==> config.mk <==
export PLATFORM = ihp-sg13g2
export DESIGN_NAME = uart_tx_serializer
export DESIGN_NICKNAME = d
export VERILOG_FILES = /design/src/rtl/uart_tx_serializer.sv
export SDC_FILE = /design/constraint.sdc
export NUM_CORES = 1
export LEC_CHECK = 0
export ABC_AREA = 1
export BUFFER_PORTS_ARGS = -buffer_cell sg13g2_buf_2
export CAP_MARGIN = 15
export CORE_UTILIZATION = 45
export CTS_BUF_LIST = sg13g2_buf_16
export CTS_CLUSTER_DIAMETER = 40
export DETAILED_ROUTE_END_ITERATION = 8
export GPL_ROUTABILITY_DRIVEN = 0
export GPL_TIMING_DRIVEN = 0
export PLACE_DENSITY = 0.67
export SYNTH_ARGS = -nofsm -noshare
export SYNTH_HDL_FRONTEND = slang
export SYNTH_SLANG_ARGS = --single-unit
==> constraint.sdc <==
create_clock -name clk -period 0.9 [get_ports clk]
set_clock_uncertainty 0.05 [all_clocks]
set_input_delay 0.045 -clock clk [delete_from_list [all_inputs] [get_ports clk]]
set_output_delay 0.045 -clock clk [all_outputs]
set_load 0.03 [all_outputs]
==> src/rtl/uart_tx_serializer.sv <==
// -----------------------------------------------------------------------------
// uart_tx_serializer
//
// Purpose:
//   UART transmit serializer that sits directly after the CPU/UART interface
//   FSM. It waits for the level-held request, then emits one frame. A frame is
//   one start bit (low), NBIT_DATA_LEN data bits LSB first, and a stop period
//   (high). Bit timing comes from the shared oversampling baud strobe. Each
//   completed frame produces a single-cycle done pulse.
//
//   The data byte is captured at the end of the start bit, not when the
//   request arrives. The interface presents data_out one clock after it raises
//   tx_start, so sampling later keeps the frame from carrying a stale byte.
//
// Parameters:
//   NBIT_DATA_LEN  data bits per frame
//   OVERSAMPLE     s_tick pulses per start/data bit
//   SB_TICK        s_tick pulses in the stop period (16 = 1, 24 = 1.5, 32 = 2)
//
// Ports:
//   clk           in   system clock, rising edge
//   reset         in   synchronous, active-high; wins over every other input
//   s_tick        in   baud oversample strobe, one clk wide
//   tx_start      in   level request to send; may stay high across frames
//   din           in   byte to send, sampled at the end of the start bit
//   tx_done_tick  out  one-clk pulse when a frame is complete
//   tx_busy       out  high in every state except IDLE
//   tx            out  registered serial line, idles high
// -----------------------------------------------------------------------------
module uart_tx_serializer #(
  parameter int NBIT_DATA_LEN = 8,
  parameter int OVERSAMPLE    = 16,
  parameter int SB_TICK       = 16
) (
  input  logic                     clk,
  input  logic                     reset,
  input  logic                     s_tick,
  input  logic                     tx_start,
  input  logic [NBIT_DATA_LEN-1:0] din,
  output logic                     tx_done_tick,
  output logic                     tx_busy,
  output logic                     tx
);

  // The tick counter must hold the longer of a data-bit period and the stop
  // period. Both counters are cleared explicitly at every phase boundary and
  // never rely on wrapping.
  localparam int TICK_MAX = (OVERSAMPLE > SB_TICK) ? OVERSAMPLE : SB_TICK;
  localparam int TICK_W   = (TICK_MAX > 1) ? $clog2(TICK_MAX) : 1;
  localparam int BIT_W    = (NBIT_DATA_LEN > 1) ? $clog2(NBIT_DATA_LEN) : 1;

  localparam logic [TICK_W-1:0] C_OS_LAST  = TICK_W'(OVERSAMPLE - 1);
  localparam logic [TICK_W-1:0] C_SB_LAST  = TICK_W'(SB_TICK - 1);
  localparam logic [BIT_W-1:0]  C_BIT_LAST = BIT_W'(NBIT_DATA_LEN - 1);
  localparam logic [TICK_W-1:0] C_TICK_ONE = TICK_W'(1);
  localparam logic [BIT_W-1:0]  C_BIT_ONE  = BIT_W'(1);

  typedef enum logic [2:0] {
    S_IDLE,
    S_START,
    S_DATA,
    S_STOP,
    S_DONE
  } state_t;

  state_t                   r_state;
  logic [TICK_W-1:0]        r_tick_cnt;
  logic [BIT_W-1:0]         r_bit_cnt;
  logic [NBIT_DATA_LEN-1:0] r_shift;
  logic                     r_tx;
  logic                     r_done;
  logic                     r_busy;

  // Decoded counter boundaries and the shift register's next value.
  logic                     w_os_last;
  logic                     w_sb_last;
  logic                     w_bit_last;
  logic [NBIT_DATA_LEN-1:0] w_shift_next;

  assign w_os_last    = (r_tick_cnt == C_OS_LAST);
  assign w_sb_last    = (r_tick_cnt == C_SB_LAST);
  assign w_bit_last   = (r_bit_cnt == C_BIT_LAST);
  assign w_shift_next = r_shift >> 1;

  // Single-process FSM. tx, tx_busy and tx_done_tick are registered here, so
  // each one is set on the transition into the state that owns its value.
  always_ff @(posedge clk) begin
    if (reset) begin
      // NOTE: non-blocking assignments throughout, so every register in this
      // block sees the pre-edge value of every other register.
      r_state    <= S_IDLE;
      r_tick_cnt <= '0;
      r_bit_cnt  <= '0;
      r_shift    <= '0;
      r_tx       <= 1'b1;
      r_done     <= 1'b0;
      r_busy     <= 1'b0;
    end else begin
      // NOTE: the done pulse gets a default first. Only the end of the stop
      // period overrides it, so it can never last more than one clock.
      r_done <= 1'b0;

      case (r_state)
        // Leaving IDLE does not need s_tick, so the start bit begins on the
        // clock after the request is seen.
        S_IDLE: begin
          r_tx <= 1'b1;
          if (tx_start) begin
            r_state    <= S_START;
            r_tick_cnt <= '0;
            r_bit_cnt  <= '0;
            r_tx       <= 1'b0;
            r_busy     <= 1'b1;
          end
        end

        // Capture din on the last tick of the start bit. The first data bit
        // goes out straight from din so tx stays a pure register.
        S_START: begin
          if (s_tick) begin
            if (w_os_last) begin
              r_state    <= S_DATA;
              r_tick_cnt <= '0;
              r_bit_cnt  <= '0;
              r_shift    <= din;
              r_tx       <= din[0];
            end else begin
              r_tick_cnt <= r_tick_cnt + C_TICK_ONE;
            end
          end
        end

        // Each bit lasts OVERSAMPLE ticks. On a bit boundary, the next value
        // of tx is the bit that is about to land in position 0.
        S_DATA: begin
          if (s_tick) begin
            if (w_os_last) begin
              r_tick_cnt <= '0;
              r_shift    <= w_shift_next;
              if (w_bit_last) begin
                r_state   <= S_STOP;
                r_bit_cnt <= '0;
                r_tx      <= 1'b1;
              end else begin
                r_bit_cnt <= r_bit_cnt + C_BIT_ONE;
                r_tx      <= w_shift_next[0];
              end
            end else begin
              r_tick_cnt <= r_tick_cnt + C_TICK_ONE;
            end
          end
        end

        // The stop period length is set independently, which gives 1, 1.5 or
        // 2 stop bits.
        S_STOP: begin
          r_tx <= 1'b1;
          if (s_tick) begin
            if (w_sb_last) begin
              r_state    <= S_DONE;
              r_tick_cnt <= '0;
              r_done     <= 1'b1;
            end else begin
              r_tick_cnt <= r_tick_cnt + C_TICK_ONE;
            end
          end
        end

        // This state always lasts exactly one clock and ignores tx_start.
        // The gap gives the upstream edge detector time to drop or keep the
        // request before IDLE samples it again.
        S_DONE: begin
          r_state <= S_IDLE;
          r_tx    <= 1'b1;
          r_busy  <= 1'b0;
        end

        // NOTE: the default arm sends any unused state encoding back to IDLE
        // with the line released.
        default: begin
          r_state    <= S_IDLE;
          r_tick_cnt <= '0;
          r_bit_cnt  <= '0;
          r_tx       <= 1'b1;
          r_busy     <= 1'b0;
        end
      endcase
    end
  end

  assign tx           = r_tx;
  assign tx_busy      = r_busy;
  assign tx_done_tick = r_done;

endmodule
Yosys cells after proc, flatten, opt, wreduce, memory -nomap -nowiden
Index checks and enable logic that the tools add are counted.
W data, S select, Z words.
{ "word_totals": {"input_bits": 12, "wordCells": 75, "output_inout_bits": 3, "ff_bits": 21} }
{ "op_classes": {"addsub": 2, "bitwise_logic": 5, "eq_ne": 15, "reduce_logical": 11, "n_mux": 35} }
{ "ops": {"columns": ["cell", "n"], "rows": [
  ["$mux W3", 14],
  ["$mux W8", 4],
  ["$pmux W3 S4", 2],
  ["$ne A2 B2 Y1 const B", 8],
  ["$pmux W8 S2", 1],
  ["$mux W4", 3],
  ["$pmux W4 S3", 1],
  ["$mux W1", 8],
  ["$reduce_and A8 Y1", 1],
  ["$eq A3 B2 Y1 const B", 2],
  ["$eq A3 B3 Y1 const B", 2],
  ["$reduce_and A6 Y1", 1],
  ["$reduce_or A3 Y1", 2],
  ["$not A1 Y1", 5],
  ["$reduce_and A5 Y1", 1],
  ["$add A4 B1 Y4 const B", 1],
  ["$eq A4 B4 Y1 const B", 1],
  ["$reduce_and A4 Y1", 1],
  ["$add A3 B1 Y3 const B", 1],
  ["$eq A3 B1 Y1 const B", 1],
  ["$logic_not A3 Y1", 1],
  ["$pmux W1 S3", 1],
  ["$reduce_and A3 Y1", 1],
  ["$ne A2 B1 Y1 const B", 1],
  ["4 further kinds", 4]
]} }

Depth between registers and ports, before layout
Gate-level depths: netlist of the first run.
{ "logic_depth": {"ltp_word": 5, "depth_mapped": 8, "mapped_depth_nobuf": 8} }

Least setup slack after synthesis of the first run
OpenSTA, ideal clock, no wires.
{ "synth_path": {"path_type": "register to register", "startpoint": "register r_state[2]", "endpoint": "register r_shift[1]", "stages_incl_launch_ff": 8, "n_path_buf": 1, "synth_period_minus_slack_ps": 964, "required_ps": 728, "arrival_time_ps": 791, "slack_ps": -64, "setup_ps": 122, "path_cell_list": "dfrbpq_1 nor2_2 nand2_2 nand2_2 nand2_2 buf_4 o21ai_1 a21oi_1"} }
{ "synth_via": {"elab_chain_len": 3, "word_cells_on_any_way": 9, "classes_between": "6 x eq/ne; 1 x mux; 2 x reduce/logical"} }
{ "synth_rtl": {"columns": ["element", "line_no", "text"], "rows": [
  ["from (decl)", "66", "state_t r_state;"],
  ["from (signal assigned)", "91", "r_state <= S_IDLE;"],
  ["from (signal assigned)", "109", "r_state <= S_START;"],
  ["from (signal assigned)", "122", "r_state <= S_DATA;"],
  ["$eq A3 B1 Y1 or $eq A3 B2 Y1 (tied branches)", "103", "case (r_state)"],
  ["$ne A2 B2 Y1 (no line) or $reduce_bool A2 Y1 (tied branches)", null, null],
  ["$reduce_and A5 Y1 (no line)", null, null],
  ["to (signal assigned)", "125", "r_shift <= din;"],
  ["to (signal assigned)", "139", "r_shift <= w_shift_next;"],
  ["to (decl)", "69", "logic [NBIT_DATA_LEN-1:0] r_shift;"]
]} }
Parallel ways exist; a longest one is shown, timed or not.
A chain may end at the register's enable or synchronous reset.

Final worst setup path of the first run
Same ends and word-level chain as after synthesis.

==> impl_metrics.csv, run 1 <==
group,metric,value,unit
global_route,gr-usage-all-layers,5.422,%
clocking,cts_num_sinks,20,
min_path,holdPathStages,3,
clocking,tritoncts.num_buffers,5,
die,die_area,10540,µm²
pwr,power.static_leakage,103.7,nW
global_route,number_of_global_route_vias_before_repair,1168,
synthesis,yosys_warnings,1,
global_route,globalRoute.totalOverflow,0,
cells_and_area,insertedDiodeCount,0,
critical_path,worst_r2r_endpoint,"r_shift[1]",
drt,wl_per_cell,18.93,µm
critical_path,timing.reg2reg.worst_path_depth,9,
die,die_h,102.7,µm
place,placed_cells_incl_taps,187,
status,run_status,"finished, violations left",
timing,slew_violations,0,
critical_path,cp_max_fo,8,
drt,wl_metal4,157,µm
synthesis,postSynthCellCount,150,
synthesis,fraction_of_post_synthesis_cell_area_in_the_top_cell_type_by_area,47.58,%
cells_and_area,finish.cell_count_without_fillers,223,
synthesis,post_synth_instance_area,2059,µm²
die,die_w,102.7,µm
cells_and_area,syn2layout_area_growth,47.05,%
synthesis,netlist_top_cells_area,"sg13g2_dfrbpq_1 48%, sg13g2_a21oi_1 8.8%, sg13g2_nand2_1 8.5%, sg13g2_o21ai_1 6.6%, sg13g2_inv_1 5.8%",
cells_and_area,drive_above_1_share,30.04,%
place,detailedPlacementHpwl,2600,µm
synthesis,syn_avg_cell_area,13.73,µm²
drt,route.layer.metal2.wl,2442,µm
clocking,clk_path_buf_depth,2,
critical_path,critical_register_to_register_path_startpoint,"r_state[2]",
min_path,min-delay-start,"tx_start",
timing,min_period_over_period,119.8,%
timing,timing.final.setup_violations,18,
timing,setup_repair_after_global_routing_missed_its_margin,"yes",
timing,fanout_violations,0,
cells_and_area,number_of_filler_instances_in_the_final_layout,205,
critical_path,critical_path_required,0.86,ns
global_route,grt_antenna_before_repair,0,
synthesis,synth-main-ff-cell,"sg13g2_dfrbpq_1",
drt,antenna_violating_nets_post_route,0,
pwr,totalPowerFinal,0.003399,W
timing,setup_tns,-2.218,ns
die,num_io_pins,15,
cells_and_area,final_core_util,70.13,%
synthesis,yosysUniqueCellTypes,20,
place,place_worst_setup_slack,-0.2844,ns
pwr,highest_ir_drop_seen_on_vdd,12.61,mV
timing,setup_slack_of_the_critical_path_after_layout,-0.1779,ns
timing,maxClockFrequency,0.9277,GHz
drt,vias,1177,
status,violated_checks,"negative setup slack",
clocking,clkLatencyLatePin,0.13,ns
timing,hold_violations,0,
critical_path,data_arrival_time_of_the_worst_path,1.04,ns
pwr,power.density,1123,nW/µm²
die,floorplan.initialDensity,47.69,%
drt,via_per_inst,5.278,
cells_and_area,finalNetCount,235,
min_path,hold_path_end,"tx_busy",
flow_run,drv_cap,0,
timing,tightest_slew,0.1975,ns
clocking,cts_hold_buffers,0,
clocking,worst_setup_hold_path_clk_slew,0.02,ns
global_route,first_pass_grt_wire_length,6400,µm
clocking,clock_root_buffer,"sg13g2_buf_16",
drt,wl,4221,µm
place,io_buffers,14,
critical_path,crit_path_start_kind,"flip-flop",
drt,drc,0,
timing,timing.final.crit_period,1.078,ns
drt,drt_iter0_drc,59,
synthesis,ys_seq_elements,20,
global_route,grt_start_max_net_pins,9,
critical_path,crit_path_end_kind,"flip-flop",
critical_path,setup.reg_to_reg.worst_slack,-0.18,ns
critical_path,worstSetupPathType,"flip-flop to flip-flop",
min_path,worst_hold_path_type,"primary input to flip-flop",
die,core.rowCount,17,
clocking,tritoncts,"done",
synthesis,seq_area_frac_synth,47.58,%
die,design.core.area,4318,µm²
timing,slew-limit-headroom,92.12,%
drt,metal3_wirelength,1621,µm
drt,dr.pass1.iters,4,
die,number_of_well_taps,0,
clocking,cts_htree_levels,2,
synthesis,synth_area_leader_cell,"sg13g2_dfrbpq_1",
[state kept, by name, indices dropped and copies added (netlist names)]
signal	flops
tx_done_tick	1
r_bit_cnt	3
tx_busy	1
r_shift	7
tx	1
r_tick_cnt	4
r_state	3
[per-layer routing]
layer	GRT usage, %	part of all wire [%]
Metal2	14.20	58
Metal3	7.981	38
Metal4	0.4176	3.7
Metal5	0	0
[worst max path at each step]
stage                          start      endpoint  slack [ns]  depth (start not counted)
after CTS                 r_state[0]    r_shift[1]       -0.10                          8
after floorplan           r_state[2]    r_shift[2]      -0.005                          7
final                     r_state[2]    r_shift[1]       -0.18                          9
after global routing      r_state[2]  r_bit_cnt[1]       -0.26                          9
after detailed placement  r_state[2]    r_shift[1]       -0.28                          8
after global placement    r_state[1]  r_bit_cnt[1]       -0.13                          8
[power by group]
group	switching [W]	total [W]	internal (W)
logic	0.000537	0.000933	0.000396
clock network	0.000280	0.00109	0.000814
registers	0.0000454	0.00137	0.00133
total	0.000862	0.00340	0.00254
[through the flow]
step	hold slack (ns)	area (µm²)
6_report	0.06489	3028
5_1_grt	0.07300	3028
4_1_cts	0.05802	2898
3_5_place_dp	0.1993	2375
3_3_place_gp	0.1997	2346
2_1_floorplan	0.1270	2219
[cell type report]
type	count	area (µm²)	share of cell area, %
sequential	20	988.8	32.65
multi-input combinational	103	976.1	32.23
timing repair buffer	47	499.0	16.48
clock buffer	5	226.8	7.490
tie	20	145.2	4.793
inverter	23	136.1	4.494
buffer	3	45.36	1.498
clock inverter	2	10.89	0.3595
[critical path, stage by stage, from the launching register on]
cell and delay, ns:
sg13g2_dfrbpq_2 0.20, sg13g2_inv_2 0.03, sg13g2_nand3_1 0.13, sg13g2_buf_2 0.12
sg13g2_nand2_2 0.05, sg13g2_nand2_2 0.09, sg13g2_buf_8 0.10, sg13g2_buf_16 0.08
sg13g2_o21ai_1 0.08, sg13g2_a21oi_1 0.05
[what timing repair did]
item                       in CTS  in global routing
setup buffers                  25                  9
pin swaps                      17                 28
setup endpoints to repair      17                 19
gates resized for setup        22                 14
[cell usage after synthesis (4+ instances only)]
library cell     instances
sg13g2_nand2_1          24
sg13g2_inv_1            22
sg13g2_a21oi_1          20
sg13g2_dfrbpq_1         20
sg13g2_o21ai_1          15
sg13g2_nand3_1          11
sg13g2_nor2_1           10
sg13g2_nand2_2           6
sg13g2_nor2b_1           4
sg13g2_nor3_1            4
[layout by cell type (no fill, tap or decap)]
| cell type | instances |
|---|---|
| sg13g2_inv_1 | 21 |
| sg13g2_xor2_1 | 1 |
| sg13g2_nand3_1 | 11 |
| sg13g2_nor2_2 | 4 |
| sg13g2_inv_2 | 3 |
| sg13g2_nand2_2 | 10 |
| sg13g2_nand2b_1 | 2 |
| sg13g2_buf_2 | 21 |
| sg13g2_o21ai_1 | 15 |
| sg13g2_nand4_1 | 2 |
| sg13g2_nor2b_2 | 1 |
| sg13g2_a21oi_1 | 15 |
| sg13g2_buf_8 | 6 |
| sg13g2_nor2b_1 | 3 |
| sg13g2_tiehi | 20 |
| sg13g2_nor2_1 | 8 |
| sg13g2_a21oi_2 | 6 |
| sg13g2_inv_4 | 1 |
| sg13g2_nand2_1 | 20 |
| sg13g2_nor3_1 | 2 |
| sg13g2_dfrbpq_1 | 15 |
| sg13g2_buf_4 | 1 |
| sg13g2_dfrbpq_2 | 5 |
| sg13g2_buf_16 | 6 |
| sg13g2_nor3_2 | 3 |
| sg13g2_buf_1 | 21 |
[logic make-up (layout without fill, tap and decap cells)]
family	count (synthesis)	after routing	synth area share, %
AND/OR/NAND/NOR	66	66	27.31
AO/OA/AOI/OAI	36	36	16.12
XOR/XNOR	1	1	0.7048
buffers and inverters	26	80	7.930
other	1	20	0.3524
flip-flops	20	20	47.58
Note: power is estimated with default switching activity, not from simulation.
==> run 2, diff against run 1 <==
Settings changed: SETUP_SLACK_MARGIN set to 0.3.
==> impl_metrics.csv, run 2 (synthesis gave the netlist of run 1 again) <==
group,metric,value,unit
status,run_status,"finished, violations left",
status,violated_checks,"negative setup slack",
global_route,grt_antenna_before_repair,0,
place,post_dp_cell_area,2390,µm²
cells_and_area,largest_registers,"r_shift x7, r_tick_cnt x4",
timing,setup_slack_of_the_critical_path_after_layout,-0.2307,ns
clocking,clkLatencyLatePin,0.13,ns
clocking,tritoncts.num_buffers,5,
critical_path,crit_path_end_kind,"flip-flop",
timing,setup_repair_after_global_routing_missed_its_margin,"yes",
flow_run,drv_cap,0,
cells_and_area,registers.top_by_ff_count,"r_shift",
clocking,clock_root_buffer,"sg13g2_buf_16",
pwr,totalPowerFinal,0.003622,W
cells_and_area,top_library_cells_by_usage_in_the_layout_fill_and_taps_aside,"35 x sg13g2_buf_1, 25 x sg13g2_buf_2, 21 x sg13g2_inv_1, 20 x sg13g2_tiehi, 18 x sg13g2_nand2_1",
clocking,cts_htree_levels,2,
place,placed_cells_incl_taps,187,
timing,tightest_slew,0.2225,ns
die,core.rowCount,17,
clocking,clk_path_buf_depth,2,
min_path,worst_hold_path_type,"primary input to flip-flop",
die,num_io_pins,15,
global_route,number_of_global_route_vias_before_repair,1271,
cells_and_area,finalNetCount,253,
drt,antenna_violating_nets_post_route,0,
cells_and_area,syn2layout_area_growth,56.83,%
cells_and_area,finish.cell_count_without_fillers,242,
critical_path,crit_path_start_kind,"flip-flop",
cells_and_area,area_of_all_placed_cells_without_fillers,3230,µm²
timing,slew_violations,0,
timing,timing.final.crit_period,1.131,ns
drt,wl_per_cell,20.37,µm
die,floorplan.initialDensity,47.69,%
die,design.core.area,4318,µm²
global_route,grt_start_max_net_pins,9,
place,place_worst_setup_slack,-0.2749,ns
cells_and_area,multiInputGateArea,1002,µm²
critical_path,critical_path_required,0.86,ns
timing,slew-limit-headroom,91.13,%
global_route,globalRoute.totalOverflow,0,
pwr,power.density,1122,nW/µm²
pwr,power.static_leakage,94.82,nW
die,die_area,10540,µm²
die,die_w,102.7,µm
cells_and_area,largest_register_ff_count,7,
drt,via_per_inst,5.471,
cells_and_area,layout.cells.most_common,"sg13g2_buf_1",
drt,drc,0,
timing,maxClockFrequency,0.8844,GHz
critical_path,cp_max_fo,4,
drt,wl,4929,µm
drt,vias,1324,
clocking,cts_hold_buffers,0,
pwr,highest_ir_drop_seen_on_vdd,8.016,mV
drt,wl_metal4,293,µm
global_route,gr-usage-all-layers,6.370,%
cells_and_area,drive_above_1_share,31.82,%
global_route,first_pass_grt_wire_length,7380,µm
drt,metal3_wirelength,1908,µm
critical_path,data_arrival_time_of_the_worst_path,1.09,ns
timing,timing.final.setup_violations,18,
timing,min_period_over_period,125.6,%
timing,fanout_violations,0,
drt,route.layer.metal2.wl,2728,µm
clocking,tritoncts,"done",
cells_and_area,number_of_filler_instances_in_the_final_layout,184,
drt,dr.max_layer_used,"Metal4",
place,detailedPlacementHpwl,2638,µm
clocking,worst_setup_hold_path_clk_slew,0.02,ns
die,die_h,102.7,µm
timing,hold_violations,0,
place,io_buffers,14,
critical_path,worstSetupPathType,"flip-flop to flip-flop",
die,number_of_well_taps,0,
drt,drt_iter0_drc,108,
clocking,cts_num_sinks,20,
cells_and_area,insertedDiodeCount,0,
drt,dr.pass1.iters,4,
cells_and_area,seqCellArea,988.8,µm²
## run 2: metal layers
layer   vias up  track usage [%]
Metal1      668                -
Metal2      613            17.59
Metal3       43            8.936
Metal4        0           0.1856
Metal5        -                0
## run 2: repair_timing
item                       in CTS  in global routing
setup endpoints to repair      20                 20
gates resized for setup        19                 26
setup buffers                  38                  9
pin swaps                      20                 17
## run 2: area by class of cell
| class | count | area share [%] |
|---|---|---|
| plain buffers | 3 | 1.685 |
| clock inverters | 3 | 0.5056 |
| inverters | 23 | 4.270 |
| clock buffers | 5 | 7.022 |
| multi-input cells | 103 | 31.01 |
| tie cells | 20 | 4.494 |
| flip-flops and latches | 20 | 30.62 |
| repair buffers | 65 | 20.39 |
## run 2: worst max-delay path: stages, from the launching register on
cell and delay (ns):
sg13g2_dfrbpq_2 0.20, sg13g2_buf_1 0.08, sg13g2_nor2_2 0.07, sg13g2_nand2_2 0.11, sg13g2_buf_1 0.09, sg13g2_buf_1 0.07
sg13g2_buf_2 0.08, sg13g2_nand2_2 0.03, sg13g2_o21ai_1 0.06, sg13g2_o21ai_1 0.14, sg13g2_a21oi_2 0.05
## run 2: power breakdown
part | internal, W | switching (W)
combinational | 0.000524 | 0.000596
sequential | 0.00133 | 0.0000551
clock | 0.000818 | 0.000303
total | 0.00267 | 0.000954
## run 2: worst paths after layout
kind / start / to / depth (start not counted) / slack, ns
setup reg to reg: r_state[2] / r_shift[6] / 10 / -0.23
setup / recovery: r_state[2] / r_shift[6] / 10 / -0.23
hold reg to reg: r_shift[2] / r_shift[2] / 2 / 0.24
hold / removal: tx_start / tx_busy / 3 / 0.09
## run 2: metrics by stage
stage,TNS (ns),hold slack [ns],utilization (%)
after CTS,-0.9710,0.06795,70.21
final,-2.853,0.09185,74.79
after global routing,-4.467,0.09350,74.79
after detailed placement,-2.208,0.2107,55.34
after floorplan,-0.01498,0.1268,-
after global placement,-0.9171,0.1975,54.66
==> run 3, diff against run 2 <==
Settings changed: CORE_MARGIN set to 20, PLACE_DENSITY 0.67 to not set, PLACE_DENSITY_LB_ADDON set to 0.25, SETUP_SLACK_MARGIN 0.3 to not set.
==> impl_metrics.csv, run 3 (synthesis gave the netlist of run 1 again) <==
group,metric,value,unit
status,run_status,"finished, violations left",
status,violated_checks,"negative setup slack",
drt,drc,0,
cells_and_area,finalNetCount,232,
place,post_dp_cell_area,2375,µm²
clocking,tritoncts,"done",
pwr,highest_ir_drop_seen_on_vdd,9.937,mV
min_path,holdPathStages,3,
drt,via_per_inst,5.341,
critical_path,setup.reg_to_reg.worst_slack,-0.17,ns
cells_and_area,drive_above_1_share,26.82,%
critical_path,cp_max_fo,8,
timing,hold_violations,0,
min_path,min-delay-start,"tx_start",
timing,slew-limit-headroom,93.05,%
die,design.core.area,4318,µm²
critical_path,largest_stage_delay_worst_path,0.22,ns
clocking,cts_num_sinks,20,
cells_and_area,largest_registers,"r_shift x7, r_tick_cnt x4",
critical_path,worstSetupPathType,"flip-flop to flip-flop",
timing,timing.final.crit_period,1.069,ns
min_path,worst_hold_path_type,"primary input to flip-flop",
global_route,number_of_global_route_vias_before_repair,1100,
drt,dr.pass1.iters,4,
die,floorplan.initialDensity,47.69,%
critical_path,data_arrival_time_of_the_worst_path,1.02,ns
clocking,clock_root_buffer,"sg13g2_buf_16",
cells_and_area,registers.top_by_ff_count,"r_shift",
timing,min_period_over_period,118.7,%
pwr,power.static_leakage,109.8,nW
critical_path,path_buf_inv,2,
drt,wl_per_cell,18.39,µm
place,place_worst_setup_slack,-0.2938,ns
drt,drt_iter0_drc,58,
drt,vias,1175,
critical_path,crit_chain,"nor2_2 > nand2_2 > buf_4 > buf_4 > o21ai_1 > o21ai_1 > a21oi_1",
timing,timing.final.setup_violations,17,
cells_and_area,top_library_cells_by_usage_in_the_layout_fill_and_taps_aside,"24 x sg13g2_buf_1, 21 x sg13g2_inv_1, 20 x sg13g2_nand2_1, 20 x sg13g2_tiehi",
global_route,globalRoute.totalOverflow,0,
critical_path,timing.reg2reg.worst_path_depth,7,
flow_run,drv_cap,0,
min_path,hold_path_end,"tx_busy",
place,io_buffers,14,
timing,maxClockFrequency,0.9357,GHz
critical_path,critPathSlowestCell,"sg13g2_dfrbpq_2",
drt,antenna_violating_nets_post_route,0,
critical_path,crit_path_start_kind,"flip-flop",
critical_path,crit_path_end_kind,"flip-flop",
critical_path,critical_path_required,0.85,ns
critical_path,critPathTopFamily,"compound AO/OA/AOI/OAI gates",
die,core.rowCount,17,
clocking,clk_path_buf_depth,2,
timing,fanout_violations,0,
global_route,gr-usage-all-layers,4.884,%
clocking,clkLatencyLatePin,0.13,ns
cells_and_area,syn2layout_area_growth,42.82,%
timing,worst_hold_slack,0.06634,ns
die,die_w,107.7,µm
die,num_io_pins,15,
cells_and_area,number_of_filler_instances_in_the_final_layout,198,
die,number_of_well_taps,0,
pwr,power.density,1133,nW/µm²
clocking,worst_setup_hold_path_clk_slew,0.02,ns
cells_and_area,seqCellArea,990.7,µm²
clocking,cts_htree_levels,2,
timing,slew_violations,0,
drt,wl,4046,µm
timing,setup_repair_after_global_routing_missed_its_margin,"yes",
critical_path,critical_register_to_register_path_startpoint,"r_state[0]",
global_route,grt_start_max_net_pins,9,
cells_and_area,layout.cells.most_common,"sg13g2_buf_1",
cells_and_area,largest_register_ff_count,7,
cells_and_area,area_of_all_placed_cells_without_fillers,2941,µm²
critical_path,worst_r2r_endpoint,"r_shift[6]",
place,detailedPlacementHpwl,2660,µm
global_route,grt_antenna_before_repair,0,
cells_and_area,insertedDiodeCount,0,
clocking,cts_hold_buffers,0,
die,die_area,11590,µm²
cells_and_area,multiInputGateArea,958.0,µm²
timing,setup_slack_of_the_critical_path_after_layout,-0.1687,ns
timing,tightest_slew,0.1743,ns
die,die_h,107.7,µm
global_route,first_pass_grt_wire_length,6148,µm
clocking,tritoncts.num_buffers,5,
run 3: how the worst max path moves through the flow:
stage | from | to | slack [ns] | cells past startpoint
after CTS | r_state[2] | r_shift[1] | -0.07 | 7
after global routing | r_state[0] | r_shift[6] | -0.23 | 7
after global placement | r_state[2] | r_shift[2] | -0.12 | 7
after detailed placement | r_state[2] | r_shift[2] | -0.29 | 8
final | r_state[0] | r_shift[6] | -0.17 | 7
after floorplan | r_state[2] | r_shift[2] | -0.005 | 7
run 3: layer usage:
| metal | routed length (µm) | vias up | global-route usage (%) |
|---|---|---|---|
| Metal1 | - | 626 | - |
| Metal2 | 2379 | 509 | 13.75 |
| Metal3 | 1507 | 40 | 6.703 |
| Metal4 | 159 | 0 | 0 |
| Metal5 | 0 | - | 0 |
run 3: through the flow:
step,TNS [ns],power [W],utilization (%),std cells
2_1_floorplan,-0.01512,0.001831,-,169
3_3_place_gp,-1.129,0.001953,54.33,183
5_1_grt,-2.601,0.003484,68.11,220
3_5_place_dp,-2.545,0.001979,55.00,187
4_1_cts,-0.7905,0.003221,65.00,214
6_report,-1.362,0.003334,68.11,220
run 3: cell type report:
cell class,instances,area share (%)
buffer,3,1.542
tie,20,4.935
sequential,20,33.68
multi-input combinational,103,32.57
clock inverter,2,0.3701
inverter,23,4.627
clock buffer,5,7.711
timing repair buffer,44,14.56
run 3: worst register-to-register path: cells and delay by family (launching register included):
kind	cells	stage delay (ns)
AO/OA/AOI/OAI	3	0.31
AND/OR/NAND/NOR	2	0.18
flip-flops	1	0.22
buffers and inverters	2	0.19
run 3: repair_timing:
action	4_1_cts	5_1_grt
setup buffers	21	6
setup endpoints to repair	17	19
hold endpoints to repair	0	0
pin swaps	16	16
gates resized for setup	15	13
run 3: power breakdown:
part | switching [W] | internal [W]
Combinational | 0.000509 | 0.000338
Sequential | 0.0000581 | 0.00133
Clock | 0.000288 | 0.000814
Total | 0.000854 | 0.00248
